## config.mk

```make
export PLATFORM = asap7
export DESIGN_NAME = alu
export DESIGN_NICKNAME = d
export VERILOG_FILES = /design/src/rtl/alu.sv
export SDC_FILE = /design/constraint.sdc
export NUM_CORES = 1
export LEC_CHECK = 0
export BUFFER_PORTS_ARGS = -buffer_cell BUFx3_ASAP7_75t_R
export CAP_MARGIN = 20
export CORE_UTILIZATION = 35
export CORNER = WC
export DETAILED_ROUTE_END_ITERATION = 16
export GPL_ROUTABILITY_DRIVEN = 0
export HOLD_SLACK_MARGIN = 5.0
export MAX_ROUTING_LAYER = M5
export SYNTH_ARGS = -nofsm -noshare
export SYNTH_HDL_FRONTEND = slang
export SYNTH_SLANG_ARGS = --single-unit
```

## constraint.sdc

```tcl
# times in ps, capacitances in fF
create_clock -name CLK -period 1801 [get_ports CLK]
set_input_delay 270.15 -clock CLK [delete_from_list [all_inputs] [get_ports CLK]]
set_output_delay 270.15 -clock CLK [all_outputs]
set_load 0.5 [all_outputs]
```

## src/rtl/alu.sv

```systemverilog
// Registered 16-operation ALU with carry/zero/negative/overflow flags.
// One-cycle latency; Enable=0 holds all outputs; asynchronous active-low reset clears them.
module alu #(
  parameter int WIDTH = 16
) (
  input  logic             CLK,
  input  logic             RST,
  input  logic             Enable,
  input  logic [WIDTH-1:0] Data_A,
  input  logic [WIDTH-1:0] Data_B,
  input  logic [3:0]       Opcode,
  output logic [WIDTH-1:0] Results,
  output logic             CF,
  output logic             ZF,
  output logic             NF,
  output logic             OF
);

  typedef enum logic [3:0] {
    OP_PASS = 4'b0000, OP_ADD = 4'b0001, OP_SUB = 4'b0010, OP_AND = 4'b0011,
    OP_OR   = 4'b0100, OP_XOR = 4'b0101, OP_NOT = 4'b0110, OP_NOR = 4'b0111,
    OP_SHL  = 4'b1000, OP_SHR = 4'b1001, OP_SAR = 4'b1010, OP_ROL = 4'b1011,
    OP_ROR  = 4'b1100, OP_INC = 4'b1101, OP_DEC = 4'b1110, OP_MUL = 4'b1111
  } op_e;

  logic [WIDTH-1:0]   res_d, res_q;
  logic               cf_d, cf_q, of_d, of_q;
  logic               zf_q, nf_q;
  logic [3:0]         amt;
  logic [WIDTH-1:0]   b_eff;
  logic [WIDTH:0]     sum, diff;
  logic [WIDTH:0]     shl_ext, shr_ext, sar_ext;
  logic [2*WIDTH-1:0] rol_ext, ror_ext, prod;

  assign amt = Data_B[3:0];
  // INC/DEC reuse the adder and subtractor with a constant second operand.
  assign b_eff = (Opcode == OP_INC || Opcode == OP_DEC) ? WIDTH'(1) : Data_B;

  always_comb begin
    sum     = {1'b0, Data_A} + {1'b0, b_eff};
    diff    = {1'b0, Data_A} - {1'b0, b_eff};
    // A guard bit beside the operand catches the last bit shifted out.
    shl_ext = {1'b0, Data_A} << amt;
    shr_ext = {Data_A, 1'b0} >> amt;
    sar_ext = $signed({Data_A, 1'b0}) >>> amt;
    rol_ext = {Data_A, Data_A} << amt;
    ror_ext = {Data_A, Data_A} >> amt;
    prod    = {{WIDTH{1'b0}}, Data_A} * {{WIDTH{1'b0}}, Data_B};

    res_d = Data_A;
    cf_d  = 1'b0;
    of_d  = 1'b0;
    case (op_e'(Opcode))
      OP_PASS: res_d = Data_A;
      OP_ADD, OP_INC: begin
        res_d = sum[WIDTH-1:0];
        cf_d  = sum[WIDTH];
        of_d  = (Data_A[WIDTH-1] == b_eff[WIDTH-1]) && (sum[WIDTH-1] != Data_A[WIDTH-1]);
      end
      OP_SUB, OP_DEC: begin
        res_d = diff[WIDTH-1:0];
        cf_d  = diff[WIDTH];
        of_d  = (Data_A[WIDTH-1] != b_eff[WIDTH-1]) && (diff[WIDTH-1] != Data_A[WIDTH-1]);
      end
      OP_AND:  res_d = Data_A & Data_B;
      OP_OR:   res_d = Data_A | Data_B;
      OP_XOR:  res_d = Data_A ^ Data_B;
      OP_NOT:  res_d = ~Data_A;
      OP_NOR:  res_d = ~(Data_A | Data_B);
      OP_SHL: begin
        res_d = shl_ext[WIDTH-1:0];
        cf_d  = shl_ext[WIDTH];
      end
      OP_SHR: begin
        res_d = shr_ext[WIDTH:1];
        cf_d  = shr_ext[0];
      end
      OP_SAR: begin
        res_d = sar_ext[WIDTH:1];
        cf_d  = sar_ext[0];
      end
      OP_ROL: begin
        res_d = rol_ext[2*WIDTH-1:WIDTH];
        cf_d  = (amt != 4'd0) && rol_ext[WIDTH];
      end
      OP_ROR: begin
        res_d = ror_ext[WIDTH-1:0];
        cf_d  = (amt != 4'd0) && ror_ext[WIDTH-1];
      end
      OP_MUL: begin
        res_d = prod[WIDTH-1:0];
        cf_d  = |prod[2*WIDTH-1:WIDTH];
      end
      default: res_d = Data_A;
    endcase
  end

  always_ff @(posedge CLK or negedge RST) begin
    if (!RST) begin
      res_q <= '0;
      cf_q  <= 1'b0;
      zf_q  <= 1'b0;
      nf_q  <= 1'b0;
      of_q  <= 1'b0;
    end else if (Enable) begin
      res_q <= res_d;
      cf_q  <= cf_d;
      zf_q  <= (res_d == '0);
      nf_q  <= res_d[WIDTH-1];
      of_q  <= of_d;
    end
  end

  assign Results = res_q;
  assign CF      = cf_q;
  assign ZF      = zf_q;
  assign NF      = nf_q;
  assign OF      = of_q;

endmodule

```

* Yosys cells after proc, flatten, opt, wreduce, memory -nomap -nowiden
Cells that the tools add are included.
Storage, ports and cells: output and inout port bits 20, bits in registers 20
Operators by class: eq/ne operators 19, shift-type cells 5, mux-type cells 4, multipliers 1, reduce and logical (&&, ||, !) cells 11, bitwise logic cells 5, add/subtract/negate cells 2
Operator list (count):
- $pmux W16 S14 | 1
- $eq A4 B4 Y1 const B | 8
- $mul A16 B16 Y32 | 1
- $not A16 Y16 | 2
- $shl A32 B4 Y32 | 1
- $shr A32 B4 Y16 | 1
- $add A16 B16 Y17 | 1
- $shl A16 B4 Y17 | 1
- $shr A17 B4 Y17 | 1
- $sshr A17 B4 Y17 | 1
- $sub A16 B16 Y17 | 1
- $and A16 B16 Y16 | 1
- $eq A4 B3 Y1 const B | 4
- $logic_not A16 Y1 | 1
- $mux W16 | 1
- $or A16 B16 Y16 | 1
- $reduce_or A16 Y1 | 1
- $xor A16 B16 Y16 | 1
- $eq A4 B2 Y1 const B | 2
- $pmux W1 S8 | 1
- $eq A4 B1 Y1 const B | 1
- $logic_and A1 B1 Y1 | 4
- $logic_not A4 Y1 | 1
- $reduce_bool A4 Y1 | 1
- other kinds (5) | 8

* Longest topological paths before layout
Gate-level depths: netlist of the first run.
depth in word-level cells 7, gate-level depth with buffers 31, gate-level depth less buffers 27

* Least setup slack after synthesis of the first run
OpenSTA, ideal clock, no wires.
path type input-to-reg, start point input Data_B[3], end point register cf_q (netlist: CF), path buffers 6, cell stages on the path 30, data required time 1788.4 ps, data arrival time 1784.1 ps, setup time 12.6 ps, slack 4.3 ps, cells stage by stage BUFx2 BUFx2 BUFx2 BUFx2 BUFx2 BUFx2 AND2x2 FAx1 INVx1 FAx1 INVx1 FAx1 INVx1 FAx1 INVx1 FAx1 INVx1 FAx1 XNOR2x2 OR5x1 OA211x2 OAI21x1 AO21x1 AO32x1 AO21x1 AO32x1 XNOR2x2 OR4x1 OR5x1 OA31x2
On the way: cells in the longest elaborated chain, start to end 3, elaborated cells between the ends (all ways) 14, classes of those cells add/sub (2); mul (1); shift (5); mux (2); reduce/logical (4)
Ends and longest elaborated chain:
- from (decl) | line 10 | input logic [WIDTH-1:0] Data_B,
- $mul A16 B16 Y32, or another cell as far along | line 48 | prod = {{WIDTH{1'b0}}, Data_A} * {{WIDTH{1'b0}}, Data_B};
- $reduce_or A16 Y1, or another cell as far along | line 92 | cf_d = |prod[2*WIDTH-1:WIDTH];
- $pmux W1 S8 (*) | line 53 | case (op_e'(Opcode))
- to (signal assigned) | line 101 | cf_q <= 1'b0;
- to (signal assigned) | line 107 | cf_q <= cf_d;
- to (decl) | line 27 | logic cf_d, cf_q, of_d, of_q;
Every way passes the cells marked *; elsewhere a longest branch is shown, timed or not. A chain may end at the register's enable or synchronous reset.

* Final worst setup path of the first run
start point input Data_B[1], end point register cf_q (netlist: CF)
The elaborated chain is that of the path after synthesis.

==> out/qor.txt, run 1 <==
Layout fillers = 3303
Fraction of layout cells with a size suffix above 1 = 42.0%
Die X-Extent = 27.6 µm
Detailed-routing wirelength on M2 = 2290 µm
Total M3 wirelength after detailed routing = 3140 µm
Max-cap check violation count = 0
Number of port buffers = 58
Synthesized instance count = 2163
Area of the core = 648 µm²
Instance count after placement with tap cells included = 2343
Outcome = finished clean
Worst slack at placement = 52.6 ps
Delay of the slowest cell on the worst path = 170 ps
Leakage power figure = 2340 nW
Area fraction of the dominant cell type after synthesis = 16.8%
Post-synthesis instance area = 230 µm²
Util after Layout = 35.9%
Post-cts hold buffer count = 0
Share of synthesized area occupied by flip-flops and latches = 3.14%
Detailed-placement wirelength estimate = 5220 µm
Highest clock rate = 592 MHz
Number of global-route vias before repair = 17100
Initial core utilization = 35.4%
Share of power burned in the clock network = 1.1%
Parity-gate share of the synthesized area counting xor and xnor cells = 12.1%
WP data arrival = 1747 ps
Switching power share of the total = 49.5%
Count of unique library cells instantiated by Yosys = 45
Die Y-Extent = 27.6 µm
Global-route usage over all layers = 13.1%
Combinational family with the most area after synthesis = simple AND/OR/NAND/NOR gates
Clock root buffer master = BUFx8_ASAP7_75t_R
Mean post-synth cell area = 0.106 µm²
Area leader, netlist = FAx1_ASAP7_75t_R
Most used flip-flop cell after synthesis = DFFASRHQNx1_ASAP7_75t_R
Fin Clk Skew = 0 ps
Worst vdd ir = 0.00289 V
Startpoint type of the worst setup path = primary input
GRT Residual Overflow = 0
Worst relative slew slack = 21.7%
Clock period minus final worst setup slack = 1689 ps
Number of sinks handled by clock tree synthesis = 19
CTS Buf Count = 3
Reg power frac = 1.6%
Vias = 18900
Category of the critical setup timing path = primary input to register
Series of cell instances along the critical path = BUFx4, BUFx2, NAND2x2, INVx1, FAx1, INVx1, AND3x1, AND2x2, FAx1, INVx1, AND2x2, FAx1, OA211x2, OR5x1, OA211x2, OAI21x1, AO21x1, AO32x1, AO21x1, AO32x1, XNOR2x2, OR4x1, OR5x1, OA31x2
Number of warnings issued by yosys = 1
DRT Pass-1 Iters = 5
Commonest cells after routing, fill and taps aside = INVx1_ASAP7_75t_R, AND2x2_ASAP7_75t_R, FAx1_ASAP7_75t_R
Htree depth = 1
Flip-flop and latch count after synthesis = 19
Period utilisation layout = 93.8%
Clock network latency to the later pin of the worst-skew pair = 64 ps
Final #Nets = 2340
Remaining antenna violation count = 0
Maximum number of pins on one net before global-route repair = 57
Sum of routed wire length over all layers = 6500 µm
Post-DR wirelength/cell = 2.77 µm
Power density over the cells = 3340 nW/µm²
Register-to-Register Setup Slack = 1580 ps
Initial DRC count = 534
M4 wirelength from detailed routing = 949 µm
Setup tns final = 0 ps
Biggest fanout along the worst timing path = 43
Worst path required time = 1859 ps
RSZ-0062 raised after global routing = false
Postcts setup bufs = 0
Type of destination of the critical path = register
Post-route setup slack = 112 ps
Setup violators final = 0
Share of synthesized flip-flops with an asynchronous set or reset = 100%
Number of DRC violations after detailed routing = 0
Comb pwr share = 97.3%
Commonest non-fill, non-tap cell in the layout = INVx1_ASAP7_75t_R
Slew of the pin with the lowest slew margin = 251 ps
First-pass GRT wire length = 9790 µm
Number of buffers between clock root and the deepest sink = 2
Synth-to-layout area growth = 1.21%
Slowest cell on crit path = FAx1_ASAP7_75t_R
I/O pin count = 59
Hold Vio Cnt, Final = 0
Ant diodes = 0
Clock tree from TritonCTS = done
Clk pin slew, worst setup/hold paths = 24 ps
Final Non-Filler Cells = 2347
Number of rows created at floorplan = 94
Post-synthesis compound-gate area fraction = 24.9%
Final max-slew violation count = 0
Post-CTS sizing = 0
Internal Pwr Total = 390 µW
Top cells by area, synth = FAx1_ASAP7_75t_R, AND2x2_ASAP7_75t_R, XNOR2x2_ASAP7_75t_R
Tightest Hold Check Type = register to register
Die area = 763 µm²
Share of synthesized cell area in full adder, half adder and majority cells = 19.1%
Hold Worst Slack = 103 ps
Switching Power = 385 µW
Post-synthesis simple-gate area fraction = 27.8%
Routed vias/inst = 8.06
## flip-flops by register name, summed over array words and instances, names as in the netlist
register  cells
CF            1
OF            1
ZF            1
Results      16
## area by class of cell
class | instances | area (µm²) | share of cell area [%]
clock buffers | 3 | 0.525 | 0.226
clock inverters | 1 | 0.0875 | 0.0376
tie cells | 19 | 0.831 | 0.358
repair buffers | 88 | 7.38 | 3.17
well taps | 236 | 6.88 | 2.96
inverters | 380 | 16.7 | 7.20
flip-flops and latches | 19 | 7.20 | 3.10
multi-input cells | 1601 | 193 | 82.9
## synthesized netlist by cell type, drive strengths merged, types with 11 or more instances
cell and instances:
AOI211 18, OR2 45, AO21 114, INV 380
AOI21 25, OR4 23, AO22 11, BUF 162
NOR2 65, FA 189, AND2 282, OAI21 32
AO32 19, XOR2 60, OA21 113, MAJ 41
OR3 84, AND3 51, AND4 21, NAND2 115
DFFASRHQN 19, OA211 96, XNOR2 112, AO221 21
## critical path: cells and delay by family
family	cells	cell delay (ps)
AOI/OAI and AO/OA	8	433
xor gates and xnor gates	1	56
adders and majority gates	3	339
buffers and inverters	5	260
and+or+nand+nor	7	379
## cell families (layout without fill, tap and decap cells)
kind of cell,after synthesis,count (layout)
other,1,19
adder cells (fa/ha/maj),230,230
AO/OA/AOI/OAI,494,494
flip-flops,19,19
buffers and inverters,542,472
XOR/XNOR,172,172
AND/OR/NAND/NOR,705,705
## power groups by stage
stage,Clock (mW),Combinational [mW],Sequential [mW]
final,0.00844,0.756,0.0127
after global routing,0.00897,0.790,0.0128
after CTS,0.00858,0.754,0.0127
after detailed placement,0,0.752,0.0129
after global placement,0,0.751,0.0128
after floorplan,0,0.666,0.0126
## routing by layer
layer	global-route usage, %	vias up	part of all wire (%)
M7	-	-	0
M6	-	0	0
M5	1.01	0	1.8
M4	3.85	115	15
M3	20.3	1538	48
M2	23.9	10800	35
M1	-	6508	-
## path summary, 6_finish.rpt
kind,from,to,cells after the start
setup / recovery,Data_B[1],CF,24
hold / removal,Results[15],Results[15],2
setup reg to reg,CF,CF,3
hold reg to reg,Results[15],Results[15],2
max in group asynchronous,RST,CF,1
min in group asynchronous,RST,Results[9],1
## stage by stage
step / area (µm²) / power [mW]
global route: 232 / 0.811
detailed placement: 232 / 0.765
global placement: 232 / 0.764
floorplan: 230 / 0.679
CTS: 232 / 0.775
finish: 232 / 0.777
Power figures use the tool's default switching activity.
==> inputs of run 2 (changes only) <==
==> constraint.sdc (replaced) <==
# times in ps, capacitances in fF
create_clock -name CLK -period 1801 [get_ports CLK]
set_input_delay 360.2 -clock CLK [delete_from_list [all_inputs] [get_ports CLK]]
set_output_delay 360.2 -clock CLK [all_outputs]
set_load 0.5 [all_outputs]
==> run 2 against run 1 <==
- die area did not move
- wire length increased by 0.32%
- first-iteration DRC count fell by 12%
- critical path depth up 1
- sequential power about the same
- sequential cell count unchanged
==> out/qor.txt, run 2 (synthesized netlist as in run 1, its figures left out) <==
Clock period minus final worst setup slack = 1738 ps (+49.4 ps)
Slew of the pin with the lowest slew margin = 258 ps (+7.00 ps)
Die Y-Extent = 27.6 µm (unchanged)
Number of global-route vias before repair = 17200 (+0.94%)
Detailed-routing wirelength on M2 = 2390 µm (+4.5%)
Sum of routed wire length over all layers = 6520 µm (+0.32%)
M4 wirelength from detailed routing = 851 µm (-10%)
Delay of the slowest cell on the worst path = 141 ps (-29 ps)
Total M3 wirelength after detailed routing = 3080 µm (-2.1%)
Final #Nets = 2360 (+0.85%)
Worst slack at placement = -3.37 ps (-56.0 ps)
I/O pin count = 59 (unchanged)
Fin Clk Skew = 0 ps (unchanged)
Startpoint type of the worst setup path = primary input
Postcts setup bufs = 0 (unchanged)
Number of port buffers = 58 (unchanged)
Final Power = 780 µW (+0.32%)
Number of buffers between clock root and the deepest sink = 2 (unchanged)
Post-CTS sizing = 0 (unchanged)
Global-route usage over all layers = 13.1% (+0.016 points)
Leakage power figure = 2360 nW (+1.1%)
Tightest Hold Check Type = register to register
RSZ-0062 raised after global routing = false
Biggest fanout along the worst timing path = 13 (-70%)
Clock root buffer master = BUFx8_ASAP7_75t_R
GRT Residual Overflow = 0 (unchanged)
Cell with the most instances on the worst path = FAx1_ASAP7_75t_R
Commonest cells after routing, fill and taps aside = INVx1_ASAP7_75t_R, AND2x2_ASAP7_75t_R, FAx1_ASAP7_75t_R
Util after Layout = 36.1% (+0.26 points)
Detailed-placement wirelength estimate = 5190 µm (-0.55%)
Number of rows created at floorplan = 94 (unchanged)
Setup violators final = 0 (unchanged)
Area after detailed placement = 234 µm² (+0.74%)
Hold Vio Cnt, Final = 0 (unchanged)
Area of the core = 648 µm² (unchanged)
Category of the critical setup timing path = primary input to register
Initial core utilization = 35.4% (unchanged)
Clk pin slew, worst setup/hold paths = 24 ps (about the same)
Initial DRC count = 468 (-12%)
CTS Buf Count = 3 (unchanged)
Layout fillers = 3316 (+0.39%)
WP data arrival = 1796 ps (+49 ps)
Worst vdd ir = 0.00303 V (+4.7%)
Type of destination of the critical path = register
Htree depth = 1 (unchanged)
Final max-slew violation count = 0 (unchanged)
Slowest cell on crit path = FAx1_ASAP7_75t_R
Commonest non-fill, non-tap cell in the layout = INVx1_ASAP7_75t_R
Worst relative slew slack = 19.5% (-2.2 points)
Power density over the cells = 3330 nW/µm² (-0.41%)
Highest clock rate = 575 MHz (-2.8%)
Fraction of layout cells with a size suffix above 1 = 42.5% (+0.54 points)
Die area = 763 µm² (unchanged)
Number of DRC violations after detailed routing = 0 (unchanged)
Outcome = finished clean
Period utilisation layout = 96.5% (+2.7 points)
Maximum number of pins on one net before global-route repair = 62 (+8.8%)
Finished Cell Area = 234 µm² (+0.73%)
Max-cap check violation count = 0 (unchanged)
Largest register FFs = 16 (unchanged)
Post-cts hold buffer count = 0 (unchanged)
Worst path required time = 1859 ps (about the same)
Clock tree from TritonCTS = done
Setup tns final = 0 ps (unchanged)
Die X-Extent = 27.6 µm (unchanged)
Routed vias/inst = 8.10 (+0.47%)
Vias = 19200 (+1.3%)
Post-route setup slack = 62.7 ps (-49.4 ps)
Clock network latency to the later pin of the worst-skew pair = 64 ps (about the same)
Post-DR wirelength/cell = 2.76 µm (-0.52%)
Ant diodes = 0 (unchanged)
Synth-to-layout area growth = 1.95%
First-pass GRT wire length = 9810 µm (+0.16%)
Remaining antenna violation count = 0 (unchanged)
Number of sinks handled by clock tree synthesis = 19 (unchanged)
DRT Pass-1 Iters = 4 (-1)
run 2: report_power, final:
part	internal (mW)	switching [mW]	total (mW)
Combinational	0.374	0.382	0.759
Sequential	0.0113	0.00126	0.0127
Clock	0.00466	0.00371	0.00838
run 2: through the flow:
step | hold WS (ps) | instances
6_report | 103 | 2367
5_1_grt | 108 | 2367
4_1_cts | 102 | 2367
3_5_place_dp | 102 | 2363
3_3_place_gp | 102 | 2363
2_1_floorplan | 100 | 2181
run 2: layer usage:
layer  global-route usage (%)  share of wire (%)
M2                       24.9                 37
M3                       19.9                 47
M4                       2.50                 13
M5                       1.77                3.1
M6                          -                  0
M7                          -                  0
run 2: cell type report:
class | instances | area (µm²) | area share [%]
tie | 19 | 0.831 | 0.355
clock buffer | 3 | 0.525 | 0.224
clock inverter | 1 | 0.0875 | 0.0374
multi-input combinational | 1601 | 193 | 82.3
tap | 236 | 6.88 | 2.94
timing repair buffer | 108 | 9.08 | 3.88
inverter | 380 | 16.7 | 7.15
sequential | 19 | 7.20 | 3.08
run 2: critical path, delay by kind of cell:
kind / cells / cell delay, ps
xor+xnor: 1 / 57
compound gates: 8 / 410
simple gates: 5 / 282
fa+ha+maj: 5 / 448
buf+inv: 6 / 233
run 2: path summary, 6_finish.rpt:
path                       depth (start not counted)    endpoint  slack, ps      start
max in group asynchronous                          1  Results[8]       1478        RST
min in group asynchronous                          1  Results[1]        298        RST
min                                                2          ZF        103         ZF
max reg2reg                                        3          CF       1590         CF
min reg2reg                                        2          ZF        103         ZF
max                                               25          CF         63  Data_B[1]
==> inputs of run 3 (changes only) <==
CTS_CLUSTER_SIZE = 8   (was default)
PLACE_DENSITY = 0.62   (was default)
==> run 3 against run 2 <==
- critical path depth grew 1
- core utilization shrank 0.12 points
- wire length up 0.52%
- sequential power about the same
- total power about the same
- sequential share of layout area barely moved
- non-clock buffer count decreased by 12
- critical path type unchanged
- critical endpoint unchanged
==> out/qor.txt, run 3 (synthesized netlist as in run 1, its figures left out) <==
Period utilisation layout = 95.8% (-0.75 points)
Worst vdd ir = 0.00429 V (+42%)
Number of rows created at floorplan = 94 (unchanged)
Global-route usage over all layers = 13.2% (+0.053 points)
Maximum number of pins on one net before global-route repair = 77 (+24%)
Vias = 19000 (-1.0%)
Post-DR wirelength/cell = 2.78 µm (+1.0%)
Fin Clk Skew = 0 ps (unchanged)
Setup tns final = 0 ps (unchanged)
Number of DRC violations after detailed routing = 0 (unchanged)
Sum of routed wire length over all layers = 6560 µm (+0.52%)
Worst slack at placement = 15.9 ps (+19.2 ps)
Worst relative slew slack = 25.2% (+5.7 points)
Clock period minus final worst setup slack = 1725 ps (-13.5 ps)
Initial core utilization = 35.4% (unchanged)
Largest register FFs = 16 (unchanged)
Number of sinks handled by clock tree synthesis = 19 (unchanged)
Fraction of layout cells with a size suffix above 1 = 42.2% (-0.33 points)
Die X-Extent = 27.6 µm (unchanged)
Detailed-placement wirelength estimate = 5210 µm (+0.34%)
Setup violators final = 0 (unchanged)
Leakage power figure = 2350 nW (-0.37%)
Remaining antenna violation count = 0 (unchanged)
Highest clock rate = 580 MHz (+0.78%)
GRT Residual Overflow = 0 (unchanged)
Category of the critical setup timing path = primary input to register
Commonest non-fill, non-tap cell in the layout = INVx1_ASAP7_75t_R
Number of port buffers = 58 (unchanged)
Routed vias/inst = 8.05 (-0.51%)
Clk pin slew, worst setup/hold paths = 27 ps (+2 ps)
Clock network latency to the later pin of the worst-skew pair = 66 ps (about the same)
Startpoint type of the worst setup path = primary input
Tightest Hold Check Type = register to register
WP data arrival = 1786 ps (-11 ps)
Area of the core = 648 µm² (unchanged)
RSZ-0062 raised after global routing = false
Number of buffers between clock root and the deepest sink = 2 (unchanged)
Layout fillers = 3245 (-2.1%)
Final max-slew violation count = 0 (unchanged)
Clock root buffer master = BUFx8_ASAP7_75t_R
I/O pin count = 59 (unchanged)
Postcts setup bufs = 0 (unchanged)
Clock tree from TritonCTS = done
Number of global-route vias before repair = 17300 (+0.24%)
First-pass GRT wire length = 9870 µm (+0.64%)
Post-CTS sizing = 0 (unchanged)
Hold Vio Cnt, Final = 0 (unchanged)
Htree depth = 1 (unchanged)
CTS Buf Count = 3 (unchanged)
Ant diodes = 0 (unchanged)
Power density over the cells = 3340 nW/µm² (+0.28%)
Post-cts hold buffer count = 0 (unchanged)
DRT Pass-1 Iters = 5 (+1)
Outcome = finished clean
Worst path required time = 1862 ps (+3 ps)
Max-cap check violation count = 0 (unchanged)
Biggest fanout along the worst timing path = 26 (+13)
Initial DRC count = 470 (+0.43%)
Die Y-Extent = 27.6 µm (unchanged)
Type of destination of the critical path = register
Die area = 763 µm² (unchanged)
Commonest cells after routing, fill and taps aside = INVx1_ASAP7_75t_R, AND2x2_ASAP7_75t_R, FAx1_ASAP7_75t_R
Synth-to-layout area growth = 1.62%
Slew of the pin with the lowest slew margin = 239 ps (-18.2 ps)
Post-route setup slack = 76.2 ps (+13.5 ps)
Final #Nets = 2348 (-0.51%)
-- run 3: cell types whose count changed in the layout (fill, tap and decap cells not counted) --
cell                change
BUFx3_ASAP7_75t_R       -3
BUFx2_ASAP7_75t_R      -10
BUFx5_ASAP7_75t_R       +1
BUFx10_ASAP7_75t_R      +1
INVx4_ASAP7_75t_R       -1
-- run 3: layout make-up --
cell class                      instances  area, µm²  share of cell area [%]
Timing Repair Buffer                   96       8.21                    3.52
Sequential cell                        19       7.20                    3.09
Multi-Input combinational cell       1601        193                    82.6
Tap cell                              236       6.88                    2.95
Clock buffer                            4      0.729                   0.312
Tie cell                               19      0.831                   0.356
Inverter                              380       16.7                    7.17
-- run 3: report_power, final --
group / switching, mW / leakage (nW) / internal (mW)
Clock: 0.00401 / 14.1 / 0.00626
Sequential: 0.00129 / 47.2 / 0.0113
Combinational: 0.380 / 2290 / 0.374
-- run 3: stage by stage --
step	util (%)	instances	hold slack (ps)	instance area, µm²	total power [mW]
CTS	36.0	2355	103	233	0.781
global placement	35.9	2351	103	233	0.763
detailed placement	35.9	2351	103	233	0.769
global route	36.0	2355	106	233	0.816
floorplan	-	2181	100	231	0.679
finish	36.0	2355	103	233	0.779
-- run 3: worst paths after layout --
path,startpoint,to,slack [ps],cells after the start
max in group asynchronous,RST,Results[7],1476,1
worst min register to register,Results[15],Results[15],103,2
worst min-delay path,Results[15],Results[15],103,2
min in group asynchronous,RST,Results[15],298,1
worst max-delay path,Data_B[1],CF,76,26
worst max register to register,CF,CF,1561,3
-- run 3: layer usage --
metal  routed length, µm  up-vias  track usage, %  share of wire [%]
M6                     0        0               -                  0
M5                   100        0            1.04                1.5
M1                     -     6520               -                  -
M2                  2300    10700            24.7                 35
M7                     0        -               -                  0
M4                   959      111            2.85                 15
M3                  3200     1620            20.5                 49
-- run 3: critical path: stages --
cell	delay [ps]
BUFx4_ASAP7_75t_R	65
NAND2x1_ASAP7_75t_R	53
INVx1_ASAP7_75t_R	32
FAx1_ASAP7_75t_R	85
INVx1_ASAP7_75t_R	27
FAx1_ASAP7_75t_R	62
INVx1_ASAP7_75t_R	31
FAx1_ASAP7_75t_R	84
INVx1_ASAP7_75t_R	30
FAx1_ASAP7_75t_R	69
INVx1_ASAP7_75t_R	31
FAx1_ASAP7_75t_R	65
INVx1_ASAP7_75t_R	28
FAx1_ASAP7_75t_R	145
XOR2x2_ASAP7_75t_R	92
AND4x1_ASAP7_75t_R	51
NAND2x1_ASAP7_75t_R	17
OAI21x1_ASAP7_75t_R	38
AO21x1_ASAP7_75t_R	42
AO32x1_ASAP7_75t_R	50
AO21x1_ASAP7_75t_R	38
AO32x1_ASAP7_75t_R	47
XNOR2x2_ASAP7_75t_R	58
OR4x1_ASAP7_75t_R	50
OR5x1_ASAP7_75t_R	77
OA31x2_ASAP7_75t_R	39
